[config.mk]
export PLATFORM = ihp-sg13g2
export DESIGN_NAME = instr_capture
export DESIGN_NICKNAME = d
export VERILOG_FILES = /design/src/rtl/instr_capture_pkg.sv /design/src/rtl/instr_capture_debouncer.sv /design/src/rtl/instr_capture.sv
export SDC_FILE = /design/constraint.sdc
export NUM_CORES = 1
export LEC_CHECK = 0
export ABC_CLOCK_PERIOD_IN_PS = 2600
export BUFFER_PORTS_ARGS = -buffer_cell sg13g2_buf_2
export CORE_MARGIN = 18
export CORE_UTILIZATION = 50
export DETAILED_ROUTE_END_ITERATION = 10
export PLACE_DENSITY = 0.8
export SYNTH_ARGS = -nofsm -noshare
export SYNTH_HDL_FRONTEND = slang
export SYNTH_HIERARCHICAL = 1
export SYNTH_SLANG_ARGS = --single-unit
[constraint.sdc]
create_clock -name clk -period 2.6 [get_ports clk]
set_clock_uncertainty 0.15 [all_clocks]
set_input_delay 0.39 -clock clk [delete_from_list [all_inputs] [get_ports clk]]
set_output_delay 0.39 -clock clk [all_outputs]
set_load 0.02 [all_outputs]
[src/rtl/instr_capture_pkg.sv]
// Shared definitions for the instruction capture front end: opcode map,
// instruction word field positions, FSM state encoding and decode helpers.
package instr_pkg;

   localparam logic [3:0] OP_ADD      = 4'd0;
   localparam logic [3:0] OP_SUB      = 4'd1;
   localparam logic [3:0] OP_AND      = 4'd2;
   localparam logic [3:0] OP_OR       = 4'd3;
   localparam logic [3:0] OP_XOR      = 4'd4;
   localparam logic [3:0] OP_MOV      = 4'd5;
   localparam logic [3:0] OP_ADDI     = 4'd6;
   localparam logic [3:0] OP_SUBI     = 4'd7;
   localparam logic [3:0] OP_ANDI     = 4'd8;
   localparam logic [3:0] OP_ORI      = 4'd9;
   localparam logic [3:0] OP_LAST_IMM = 4'd10;

   localparam int OPC_MSB = 15;
   localparam int OPC_LSB = 12;
   localparam int RC_MSB  = 11;
   localparam int RC_LSB  = 8;
   localparam int RA_MSB  = 7;
   localparam int RA_LSB  = 4;
   localparam int RB_MSB  = 3;
   localparam int RB_LSB  = 0;

   localparam int REG_ADDR_W = 5;
   localparam int IMM_W      = 16;

   typedef enum logic [2:0] {
      IDLE      = 3'd0,
      CAPTURE   = 3'd1,
      EXECUTE   = 3'd2,
      WRITEBACK = 3'd3,
      HOLD      = 3'd4
   } state_t;

   // Immediate-form opcodes sit in one contiguous band above the register forms.
   function automatic logic isImmOp(input logic [3:0] op);
      return (op >= OP_ADDI) && (op <= OP_LAST_IMM);
   endfunction

   function automatic logic isIllegalOp(input logic [3:0] op);
      return op > OP_LAST_IMM;
   endfunction

   function automatic logic [REG_ADDR_W-1:0] zextAddr(input logic [3:0] field);
      return {1'b0, field};
   endfunction

   function automatic logic [IMM_W-1:0] zextImm(input logic [3:0] field);
      return {12'd0, field};
   endfunction

endpackage

[src/rtl/instr_capture_debouncer.sv]
// Push-button conditioner: two-flop synchronizer, stability counter and a
// single-cycle press pulse on the accepted released-to-pressed transition.
module key_debouncer
   import instr_pkg::*;
#(
   parameter int DEBOUNCE_CYCLES = 1000000
) (
   input  logic i_clk,
   input  logic i_rst_n,
   input  logic i_key_n,
   output logic o_released,
   output logic o_press
);

   localparam int CNT_W = (DEBOUNCE_CYCLES > 1) ? $clog2(DEBOUNCE_CYCLES + 1) : 1;

   logic             r_sync1;
   logic             r_sync2;
   logic             r_prev;
   logic             r_stable;
   logic             r_press;
   logic [CNT_W-1:0] r_count;

   // Any movement of the synchronized level restarts the stability window;
   // the accepted level only follows once the window has fully elapsed.
   always_ff @(posedge i_clk or negedge i_rst_n) begin
      if (!i_rst_n) begin
         r_sync1  <= 1'b1;
         r_sync2  <= 1'b1;
         r_prev   <= 1'b1;
         r_stable <= 1'b1;
         r_press  <= 1'b0;
         r_count  <= '0;
      end else begin
         r_sync1 <= i_key_n;
         r_sync2 <= r_sync1;
         r_prev  <= r_sync2;
         r_press <= 1'b0;
         if ((r_sync2 != r_prev) || (r_sync2 == r_stable)) begin
            r_count <= '0;
         end else if (r_count == CNT_W'(DEBOUNCE_CYCLES - 1)) begin
            r_stable <= r_sync2;
            r_press  <= r_stable & ~r_sync2;
            r_count  <= '0;
         end else begin
            r_count <= r_count + 1'b1;
         end
      end
   end

   assign o_released = r_stable;
   assign o_press    = r_press;

endmodule

[src/rtl/instr_capture.sv]
// Issue stage for the switch-driven processor: one decoded issue per debounced
// key press. Define INSTR_COUNT_EN to add the 16-bit retired-instruction counter.
module instr_capture
   import instr_pkg::*;
#(
   parameter int DEBOUNCE_CYCLES = 1000000,
   parameter int ALU_WAIT        = 2
) (
   input  logic        clk,
   input  logic        rst_n,
   input  logic        key_exec_n,
   input  logic        key_read_n,
   input  logic [15:0] sw,
   output logic [3:0]  codeop,
   output logic [4:0]  reg_a,
   output logic [4:0]  reg_b,
   output logic [4:0]  reg_c,
   output logic [15:0] imm,
   output logic        flag_imm,
   output logic        bank_we,
   output logic        illegal,
   output logic        busy
`ifdef INSTR_COUNT_EN
   ,
   output logic [15:0] retired
`endif
);

   localparam int WAIT_W = (ALU_WAIT > 1) ? $clog2(ALU_WAIT) : 1;

   logic w_execPress;
   logic w_execReleased;
   logic w_readPress;
   logic w_readReleased;
   logic w_waitDone;
   logic [3:0] w_opcode;

   state_t              r_state;
   logic [WAIT_W-1:0]   r_waitCnt;
   logic [3:0]          r_codeop;
   logic [4:0]          r_regA;
   logic [4:0]          r_regB;
   logic [4:0]          r_regC;
   logic [15:0]         r_imm;
   logic                r_flagImm;
   logic                r_bankWe;
   logic                r_illegal;
`ifdef INSTR_COUNT_EN
   logic [15:0]         r_retired;
`endif

   key_debouncer #(.DEBOUNCE_CYCLES(DEBOUNCE_CYCLES)) u_execDeb (
      .i_clk      (clk),
      .i_rst_n    (rst_n),
      .i_key_n    (key_exec_n),
      .o_released (w_execReleased),
      .o_press    (w_execPress)
   );

   key_debouncer #(.DEBOUNCE_CYCLES(DEBOUNCE_CYCLES)) u_readDeb (
      .i_clk      (clk),
      .i_rst_n    (rst_n),
      .i_key_n    (key_read_n),
      .o_released (w_readReleased),
      .o_press    (w_readPress)
   );

   assign w_opcode   = sw[OPC_MSB:OPC_LSB];
   assign w_waitDone = (int'(r_waitCnt) + 1) >= ALU_WAIT;

   // Single issue sequencer; every decoded field is a register updated only on
   // the transition that consumes the switches, so later switch moves are inert.
   always_ff @(posedge clk or negedge rst_n) begin
      if (!rst_n) begin
         r_state   <= IDLE;
         r_waitCnt <= '0;
         r_codeop  <= '0;
         r_regA    <= '0;
         r_regB    <= '0;
         r_regC    <= '0;
         r_imm     <= '0;
         r_flagImm <= 1'b0;
         r_bankWe  <= 1'b0;
         r_illegal <= 1'b0;
`ifdef INSTR_COUNT_EN
         r_retired <= '0;
`endif
      end else begin
         r_bankWe <= 1'b0;
         case (r_state)
            IDLE: begin
               if (w_execPress) begin
                  r_state <= CAPTURE;
               end else if (w_readPress) begin
                  r_regA    <= zextAddr(sw[RC_MSB:RC_LSB]);
                  r_regB    <= zextAddr(sw[RA_MSB:RA_LSB]);
                  r_flagImm <= 1'b0;
                  r_state   <= HOLD;
               end
            end
            CAPTURE: begin
               r_codeop <= w_opcode;
               r_regC   <= zextAddr(sw[RC_MSB:RC_LSB]);
               if (isIllegalOp(w_opcode)) begin
                  r_illegal <= 1'b1;
                  r_state   <= HOLD;
               end else begin
                  r_illegal <= 1'b0;
                  r_waitCnt <= '0;
                  r_regB    <= zextAddr(sw[RB_MSB:RB_LSB]);
                  r_state   <= EXECUTE;
                  if (isImmOp(w_opcode)) begin
                     r_imm     <= zextImm(sw[RA_MSB:RA_LSB]);
                     r_flagImm <= 1'b1;
                  end else begin
                     r_regA    <= zextAddr(sw[RA_MSB:RA_LSB]);
                     r_flagImm <= 1'b0;
                  end
               end
            end
            EXECUTE: begin
               if (w_waitDone) begin
                  r_bankWe <= 1'b1;
                  r_state  <= WRITEBACK;
               end else begin
                  r_waitCnt <= r_waitCnt + 1'b1;
               end
            end
            WRITEBACK: begin
`ifdef INSTR_COUNT_EN
               r_retired <= r_retired + 16'd1;
`endif
               r_state <= HOLD;
            end
            HOLD: begin
               if (w_execReleased && w_readReleased) begin
                  r_state <= IDLE;
               end
            end
            default: r_state <= IDLE;
         endcase
      end
   end

   assign codeop   = r_codeop;
   assign reg_a    = r_regA;
   assign reg_b    = r_regB;
   assign reg_c    = r_regC;
   assign imm      = r_imm;
   assign flag_imm = r_flagImm;
   assign bank_we  = r_bankWe;
   assign illegal  = r_illegal;
   assign busy     = (r_state != IDLE);
`ifdef INSTR_COUNT_EN
   assign retired  = r_retired;
`endif

endmodule
==> results of run 1 <==
## what timing repair did
item                                   CTS  global route
endpoints found under the hold margin    1             1
resized for setup                        0             0
hold buffers                             1             1
## power by group
group	internal, uW	switching, uW	total, uW
clock	467	297	764
sequential	1620	9.95	1630
combinational	32.1	58.5	90.7
## placed cells by master (no fill, tap or decap), types with 2 or more instances in the layout
cell	n
tielo	15
or3_1	11
nor4_2	3
dfrbpq_1	77
or3_2	3
and4_1	8
mux2_1	16
xnor2_1	6
nand2b_1	5
nor2_2	2
o21ai_1	24
a22oi_1	2
nor3_1	4
inv_1	31
buf_8	16
nand4_1	14
nor2_1	44
and2_1	7
xor2_1	16
buf_2	44
buf_1	18
nand2_1	19
nand3_1	16
or4_1	4
nor2b_1	8
nand3b_1	2
a221oi_1	8
dlygate4sd3_1	2
and3_1	2
a21oi_1	19
## cells by family (layout without fill, tap and decap cells)
logic type	after synthesis	in the layout	share of synthesized area (%)
AO/OA/AOI/OAI	53	53	7.732
XOR/XNOR	22	22	4.677
other	1	15	0.1063
flip-flops	77	77	55.25
multiplexers	16	16	4.252
AND/OR/NAND/NOR	156	156	22.27
buffers and inverters	54	112	5.714
## through the flow
stage	total power, uW	std cells	instance area, sq um	setup slack [ps]	hold slack, ps
2_1_floorplan	1684	393	6929	1367	33.58
3_3_place_gp	1727	429	7221	1129	36.01
3_5_place_dp	1729	429	7221	1067	35.87
4_1_cts	2495	450	7646	1048	0.8509
5_1_grt	2558	451	7662	834.9	47.66
6_report	2481	451	7662	1044	44.01
## flip-flops by register name (all words and copies together), names as in the netlist, 3 cells and up
signal	cells
codeop	4
imm	4
r_state	3
reg_a	4
reg_b	4
reg_c	4
u_execDeb/r_count	20
u_readDeb/r_count	20
## per-layer routing
layer   GRT usage [%]  up-vias  share of wire (%)  wire [um]
Metal5              0        -                  0          0
Metal4        0.09773        0                2.5        276
Metal3          10.56       60                 47       5195
Metal2          17.47     1318                 51       5656
Metal1              -     1489                  -          -
## worst paths after layout
path	start	end	slack (ps)
hold reg to reg	u_readDeb/r_sync1	u_readDeb/r_sync2	40
min in group asynchronous	rst_n	u_execDeb/r_sync1	240
setup / recovery	u_execDeb/r_count[0]	u_execDeb/r_count[14]	1040
max in group asynchronous	rst_n	codeop[3]	1520
hold / removal	u_readDeb/r_sync1	u_readDeb/r_sync2	40
setup reg to reg	u_execDeb/r_count[0]	u_execDeb/r_count[14]	1040
## cell type report
| type | count | area (sq um) | share of cell area [%] |
|---|---|---|---|
| clock buffer | 17 | 391.9 | 5.115 |
| clock inverter | 3 | 16.33 | 0.2131 |
| inverter | 28 | 152.4 | 1.989 |
| multi-input combinational | 247 | 2658 | 34.69 |
| sequential | 77 | 3772 | 49.23 |
| tie | 15 | 108.9 | 1.421 |
| timing repair buffer | 64 | 562.5 | 7.341 |
## Yosys cell counts
library cell and number:
buf_4 2, nor2b_1 8, and2_1 7, nor3_1 4, inv_1 28, nand2b_1 5, nor4_2 3, or2_2 1
buf_1 21, a21oi_1 19, buf_2 1, a221oi_1 8, nand3_1 16, tielo 1, nand2b_2 1, buf_8 2
or4_1 4, xnor2_1 6, nand4_1 14, nor2_1 44, or3_2 3, and4_1 8, a22oi_1 2, o21ai_1 24
nor3_2 1, mux2_1 16, dfrbpq_1 77, nand2_2 1, and3_1 2, nand3b_1 2, xor2_1 16, nor2_2 2
or3_1 11, nand2_1 19
## worst max-delay path, cell delays in order, from the launching register on
cell and delay [ps]:
dfrbpq_1 230, and4_1 210, buf_1 170, nand4_1 210, o21ai_1 350, a21oi_1 90
==> metrics.yaml, run 1 <==
synthesis:
  ys_top_cells_by_area: "dfrbpq_1 55%, nor2_1 4.7%, mux2_1 4.3%"
  netlist_instances: 379
  yosysUniqueCellTypes: 34
  yosysTopAreaCell: "dfrbpq_1"
  syn-cell-area_sq_mm: 0.006828
  synth.avg_cell_area_sq_um: 18.01
  yosys_warnings: 5
  ys_seq_area_share_pct: 55.25
  synth_top_area_share_pct: 55.25
  ys_ff_latch: 77
sta:
  slew_headroom_pct: 85.40
  rsz0062_at_grt: "false"
  hold_violations: 0
  drv_fanout: 1
  tightest_slew_ps: 366.1
  drv_slew: 0
  finalCriticalPeriod_ps: 1556
  clock.fmax_mhz: 642.8
  period_share_pct: 59.83
  setup_tns_ps: 0
  setup_viol: 0
place:
  io_buffers: 43
  gp_congestion: 0.5592
  dpl.hpwl_um: 8411
cts:
  clk_latency_ps: 340
  cts_setup_buffers: 0
  clock_path_buffers: 2
  clkSlewWorstSetupHoldPaths_ps: 30
  cts_tree: "built"
  cts_buffers: 17
  htreeDepth: 4
  root_buffer: "buf_4"
  cts_sinks: 77
route:
  vias_per_cell: 6.357
  first_pass_iters: 4
  drc: 0
  drtIter0Drc: 168
  routedWlPerCell_um: 24.67
  vias: 2867
  antenna_left: 0
  routed_wirelength_um: 11130
floorplan:
  dieArea_sq_mm: 0.02336
  pin_count: 59
  die_h_um: 152.9
  coreArea_sq_mm: 0.01317
  chipWidth_um: 152.9
  rows: 30
  n_tap_cell: 0
  start_util_pct: 51.83
grt:
  antenna_found_initial: 0
  grt_pass1_wl_um: 18300
  grt_max_degree: 17
  grt_usage_pct: 6.822
  first_global_vias: 2957
  grt-ovfl-total: 0
setup_path:
  cp.arrival_ps: 1610
  worstSetupEndpointType: "flip-flop"
  required_ps: 2650
  worstSetupStartpointType: "flip-flop"
  crit_type: "flip-flop to flip-flop"
  crit_path_max_fanout: 8
  worst-r2r-cell-count: 5
min_path:
  hold_class: "flip-flop to flip-flop"
  whs_path_depth: 0
finish:
  final_core_util_pct: 58.17
  nets: 470
  area_growth_pct: 12.22
  fill_cells: 665
  final_layout_size_suffix_gt1_share_pct: 16.19
  n_antenna_cell: 0
pwr:
  p_leak_uw: 0.3906
  p_per_area_mw_per_mm2: 323.8
  ir_drop_uv: 3840
run_status:
  status: "finished with violations"
  violations: "fanout limit"
flow_run:
  maxCapViolCount: 0
Power figures use the tool's default switching activity.
==> inputs of run 2 (changes only) <==
--- a/config.mk
+++ b/config.mk
@@ -5,7 +5,7 @@
 export SDC_FILE = /design/constraint.sdc
 export NUM_CORES = 1
 export LEC_CHECK = 0
-export ABC_CLOCK_PERIOD_IN_PS = 2600
+export ABC_CLOCK_PERIOD_IN_PS = 1580
 export BUFFER_PORTS_ARGS = -buffer_cell sg13g2_buf_2
 export CORE_MARGIN = 18
 export CORE_UTILIZATION = 50
==> constraint.sdc (replaced) <==
create_clock -name clk -period 1.58 [get_ports clk]
set_clock_uncertainty 0.15 [all_clocks]
set_input_delay 0.237 -clock clk [delete_from_list [all_inputs] [get_ports clk]]
set_output_delay 0.237 -clock clk [all_outputs]
set_load 0.02 [all_outputs]
==> run 2 against run 1 <==
Net effect:
- the flow still finishes with violations (fanout limit)
- critical path depth rose by 1
- final cell count rose by 6.7%
- worst hold slack got worse by 25 ps
- register-to-register slack got worse by 1000 ps
- maximum frequency fell by 1.1%
- die area did not move
- flip-flop and latch count did not move
- sequential power rose by 64%
- global-route usage rose by 0.32 points
- clock power rose by 64%
- via count rose by 4.4%
- critical endpoint is now reg_b[3]
- highest routed layer unchanged
==> metrics.yaml, run 2 (synthesis results as in run 1) <==
cts:
  cts_buffers: 17
  clk_latency_ps: 330
  cts_sinks: 77
  clkSlewWorstSetupHoldPaths_ps: 30
  root_buffer: "buf_4"
  cts_tree: "built"
  clock_path_buffers: 2
  htreeDepth: 4
grt:
  first_global_vias: 3079
  grt_pass1_wl_um: 19320
  antenna_found_initial: 0
  grt-ovfl-total: 0
  grt_usage_pct: 7.140
  grt_max_degree: 17
route:
  routed_wirelength_um: 11790
  vias: 2992
  metal2Wirelength_um: 6240
  antenna_left: 0
  topRoutingLayerUsed: "Metal4"
  vias_per_cell: 6.220
  drtIter0Drc: 155
  drc: 0
  first_pass_iters: 4
  dr_wl_metal4_um: 218
  dr_wl_metal3_um: 5335
  routedWlPerCell_um: 24.52
run_status:
  status: "finished with violations"
  violations: "fanout limit"
floorplan:
  chipWidth_um: 152.9
  start_util_pct: 51.83
  pin_count: 59
  dieArea_sq_mm: 0.02336
  rows: 30
  die_h_um: 152.9
  n_tap_cell: 0
  coreArea_sq_mm: 0.01317
sta:
  drv_fanout: 1
  finalCriticalPeriod_ps: 1574
  rsz0062_at_grt: "true"
  drv_slew: 0
  period_share_pct: 99.60
  setup_tns_ps: 0
  slew_headroom_pct: 86.62
  hold_slack_ps: 19.38
  hold_violations: 0
  setup_viol: 0
  tightest_slew_ps: 335.4
  clock.fmax_mhz: 635.5
pwr:
  power.internal_uw: 3513
  power_switching_uw: 606.6
  seqPwrFrac_pct: 65.0
  power.share.switching_pct: 14.72
  p_comb_share_pct: 4.7
  clkPwrFrac_pct: 30.3
  ir_drop_uv: 6123
  p_per_area_mw_per_mm2: 508.2
  p_leak_uw: 0.3785
finish:
  fin_area_sq_mm: 0.008107
  fin_cells: 481
  final_layout_size_suffix_gt1_share_pct: 16.63
  area_growth_pct: 18.74
  seqCellArea_sq_mm: 0.003772
  multi_input_area_sq_mm: 0.002674
  layout_common_cells: "77 x dfrbpq_1, 46 x buf_2, 44 x nor2_1"
  fill_cells: 605
  final_core_util_pct: 61.54
  top_regs: "u_execDeb/r_count: 20 flops, u_readDeb/r_count: 20 flops"
  final_common_cell: "dfrbpq_1"
  nets: 500
  n_antenna_cell: 0
place:
  dpl.hpwl_um: 8447
  io_buffers: 43
  gp_congestion: 0.5596
  dpl_cell_area_sq_mm: 0.007290
  dpl.cell_count: 436
setup_path:
  cp_common_cell: "or3_2"
  worstSetupStartpointType: "flip-flop"
  crit_type: "flip-flop to flip-flop"
  worstSetupEndpointType: "flip-flop"
  cp.arrival_ps: 1630
  crit_path_max_fanout: 7
  slowest_stage: "dlygate4sd3_1"
  required_ps: 1640
  max_stage_delay_ps: 400
  crit_chain: "or3_2 -> or3_2 -> buf_2 -> nor2_1 -> a221oi_1 -> dlygate4sd3_1"
flow_run:
  maxCapViolCount: 0
min_path:
  hold_class: "input pin to asynchronous set/reset pin"
[run 2: repair_timing]
action,CTS,global route
gates resized for setup,0,5
setup buffers,0,2
hold buffers,23,0
endpoints found under the setup margin,0,5
endpoints found under the hold margin,22,0
[run 2: critical path, delay by kind of cell (launching register included)]
family                 cells  cell delay (ps)
buffers and inverters      2              520
AND/OR/NAND/NOR            3              510
flip-flops                 1              220
AO/OA/AOI/OAI              1               50
[run 2: layout make-up]
type | instances | share of cell area (%)
clock buffers | 17 | 4.834
tie cells | 15 | 1.343
repair buffers | 94 | 12.22
inverters | 28 | 1.880
clock inverters | 3 | 0.2014
multi-input cells | 247 | 32.99
flip-flops and latches | 77 | 46.53
[run 2: through the flow]
stage          setup WS, ps  power [uW]
2_1_floorplan         346.9        2771
3_3_place_gp          248.7        2848
3_5_place_dp          192.8        2853
4_1_cts              0.5050        4144
5_1_grt              -52.95        4250
6_report              6.356        4120
[run 2: layer usage]
metal   GRT usage [%]  up-vias
Metal1              -     1555
Metal2          18.39     1379
Metal3          11.00       58
Metal4        0.05864        0
Metal5              0        -
[run 2: final timing paths]
| path | slack, ps | startpoint | depth (start not counted) | to |
|---|---|---|---|---|
| setup / recovery | 6 | r_state[0] | 6 | reg_b[3] |
| hold / removal | 20 | rst_n | 1 | u_execDeb/r_count[10] |
| setup reg to reg | 6 | r_state[0] | 6 | reg_b[3] |
| hold reg to reg | 40 | u_readDeb/r_sync1 | 0 | u_readDeb/r_sync2 |
| max in group asynchronous | 720 | rst_n | 4 | reg_c[0] |
| min in group clk | 40 | u_readDeb/r_sync1 | 0 | u_readDeb/r_sync2 |
[run 2: power groups by stage]
stage          logic, uW  clock network, uW  registers (uW)
6_report             194               1250            2680
5_1_grt              211               1360            2680
4_1_cts              189               1280            2680
3_5_place_dp         152                  0            2700
3_3_place_gp         149                  0            2700
2_1_floorplan       57.6                  0            2710
==> inputs of run 3 (changes only) <==
--- a/config.mk
+++ b/config.mk
@@ -5,7 +5,7 @@
 export SDC_FILE = /design/constraint.sdc
 export NUM_CORES = 1
 export LEC_CHECK = 0
-export ABC_CLOCK_PERIOD_IN_PS = 1580
+export ABC_CLOCK_PERIOD_IN_PS = 1750
 export BUFFER_PORTS_ARGS = -buffer_cell sg13g2_buf_2
 export CORE_MARGIN = 18
 export CORE_UTILIZATION = 50
==> constraint.sdc (replaced) <==
create_clock -name clk -period 1.75 [get_ports clk]
set_clock_uncertainty 0.15 [all_clocks]
set_input_delay 0.2625 -clock clk [delete_from_list [all_inputs] [get_ports clk]]
set_output_delay 0.2625 -clock clk [all_outputs]
set_load 0.02 [all_outputs]
==> run 3 against run 2 <==
Net effect:
- the flow still finishes with violations (fanout limit)
- final cell count shrank 1.2%
- sequential power shrank 9.7%
- non-clock buffer count shrank 6
- critical path depth increased by 1
- via count increased by 0.74%
- critical path type is now input pin to flip-flop
- register-to-register slack improved by 120 ps
==> metrics.yaml, run 3 (synthesis results as in run 1) <==
sta:
  hold_violations: 0
  setup_viol: 0
  tightest_slew_ps: 395.7
  slew_headroom_pct: 84.22
  layout_setup_ws_ps: 108.3
  drv_slew: 0
  rsz0062_at_grt: "false"
  clock.fmax_mhz: 609.1
  setup_tns_ps: 0
  period_share_pct: 93.81
  drv_fanout: 1
  finalCriticalPeriod_ps: 1642
  hold_slack_ps: 15.12
floorplan:
  coreArea_sq_mm: 0.01317
  dieArea_sq_mm: 0.02336
  chipWidth_um: 152.9
  pin_count: 59
  rows: 30
  start_util_pct: 51.83
  die_h_um: 152.9
  n_tap_cell: 0
setup_path:
  cp_common_cell: "dlygate4sd3_1"
  path_buf_inv: 3
  worstSetupStartpointType: "input pin"
  required_ps: 1810
  max_stage_delay_ps: 400
  crit_chain: "dlygate4sd3_1 -> buf_2 -> and2_1 -> nor4_2 -> nor2_2 -> a221oi_1 -> dlygate4sd3_1"
  rrSetupSlack_ps: 130
  crit_type: "input pin to flip-flop"
  slowest_stage: "dlygate4sd3_1"
  worst-r2r-cell-count: 6
  r2r_start: "r_state[0]"
  crit_path_max_fanout: 5
  crit_family: "buffers and inverters"
  worstSetupEndpointType: "flip-flop"
  cp.arrival_ps: 1700
  r2r_end: "reg_b[3]"
pwr:
  power.share.switching_pct: 14.94
  p_comb_share_pct: 4.6
  seqPwrFrac_pct: 64.8
  power_uw: 3729
  p_per_area_mw_per_mm2: 464.0
  power_switching_uw: 557.3
  power.internal_uw: 3171
  clkPwrFrac_pct: 30.5
  p_leak_uw: 0.3802
  ir_drop_uv: 5774
cts:
  htreeDepth: 4
  root_buffer: "buf_4"
  cts_setup_buffers: 0
  cts_sinks: 77
  cts_tree: "built"
  cts_buffers: 17
  clkSlewWorstSetupHoldPaths_ps: 30
  clock_path_buffers: 2
  clk_latency_ps: 340
route:
  vias_per_cell: 6.345
  metal2Wirelength_um: 6570
  antenna_left: 0
  routed_wirelength_um: 12040
  drc: 0
  dr_wl_metal3_um: 5210
  dr_wl_metal4_um: 262
  first_pass_iters: 4
  routedWlPerCell_um: 25.35
  vias: 3014
  drtIter0Drc: 255
finish:
  top_regs: "u_execDeb/r_count: 20 flops, u_readDeb/r_count: 20 flops"
  nets: 494
  area_growth_pct: 17.70
  final_layout_size_suffix_gt1_share_pct: 15.37
  n_antenna_cell: 0
  final_common_cell: "dfrbpq_1"
  fill_cells: 616
  layout_common_cells: "77 x dfrbpq_1, 44 x nor2_1, 44 x buf_2"
run_status:
  status: "finished with violations"
  violations: "fanout limit"
grt:
  first_global_vias: 2942
  grt_pass1_wl_um: 19500
  grt_usage_pct: 7.292
  antenna_found_initial: 0
  grt-ovfl-total: 0
  grt_max_degree: 17
place:
  gp_congestion: 0.5618
  pre_cts_slack_ps: 319.3
  dpl.hpwl_um: 8611
  io_buffers: 43
min_path:
  hold_class: "input pin to asynchronous set/reset pin"
flow_run:
  maxCapViolCount: 0
## run 3: cell count changes in the layout (fill, tap and decap cells not counted), moves of 2 or more
cell,change
buf_1,-4
a21oi_1,+2
a21oi_2,-2
buf_2,-2
## run 3: worst max-delay path by stage
stage / endpoint / slack [ps] / startpoint / depth (start not counted)
floorplan: u_execDeb/r_count[6] / 520 / u_execDeb/r_count[0] / 5
global placement: u_readDeb/r_count[9] / 380 / u_readDeb/r_count[0] / 4
detailed placement: u_readDeb/r_count[19] / 320 / u_readDeb/r_count[0] / 4
CTS: reg_b[1] / 140 / sw[14] / 7
global route: reg_b[3] / 20 / sw[12] / 7
finish: reg_a[0] / 110 / sw[14] / 7
## run 3: area by class of cell
class / count / area, sq um / area share, %
sequential: 77 / 3772 / 46.94
inverter: 28 / 152.4 / 1.897
clock inverter: 3 / 16.33 / 0.2032
tie: 15 / 108.9 / 1.355
timing repair buffer: 88 / 936.2 / 11.65
multi-input combinational: 247 / 2658 / 33.08
clock buffer: 17 / 391.9 / 4.877
## run 3: layer usage
| metal | global-route usage [%] | share of wire (%) | vias up |
|---|---|---|---|
| Metal1 | - | - | 1536 |
| Metal4 | 0 | 2.2 | 0 |
| Metal5 | 0 | 0 | - |
| Metal2 | 19.76 | 55 | 1409 |
| Metal3 | 10.54 | 43 | 69 |
## run 3: stage by stage
stage          util [%]  instance area [sq um]  instances
2_1_floorplan         -                   6929        393
3_3_place_gp      54.93                   7236        431
4_1_cts           61.01                   8036        475
5_1_grt           61.01                   8036        475
6_report          61.01                   8036        475
3_5_place_dp      54.93                   7236        431
## run 3: power groups by stage
stage / combinational [uW] / sequential [uW] / clock (uW)
after global placement: 131 / 2440 / 0
after detailed placement: 134 / 2440 / 0
after floorplan: 52.0 / 2450 / 0
after CTS: 170 / 2420 / 1160
after global routing: 188 / 2420 / 1230
final: 173 / 2420 / 1140
## run 3: what timing repair did
item	4_1_cts	5_1_grt
endpoints found under the hold margin	21	0
hold buffers	24	0
resized for setup	0	0
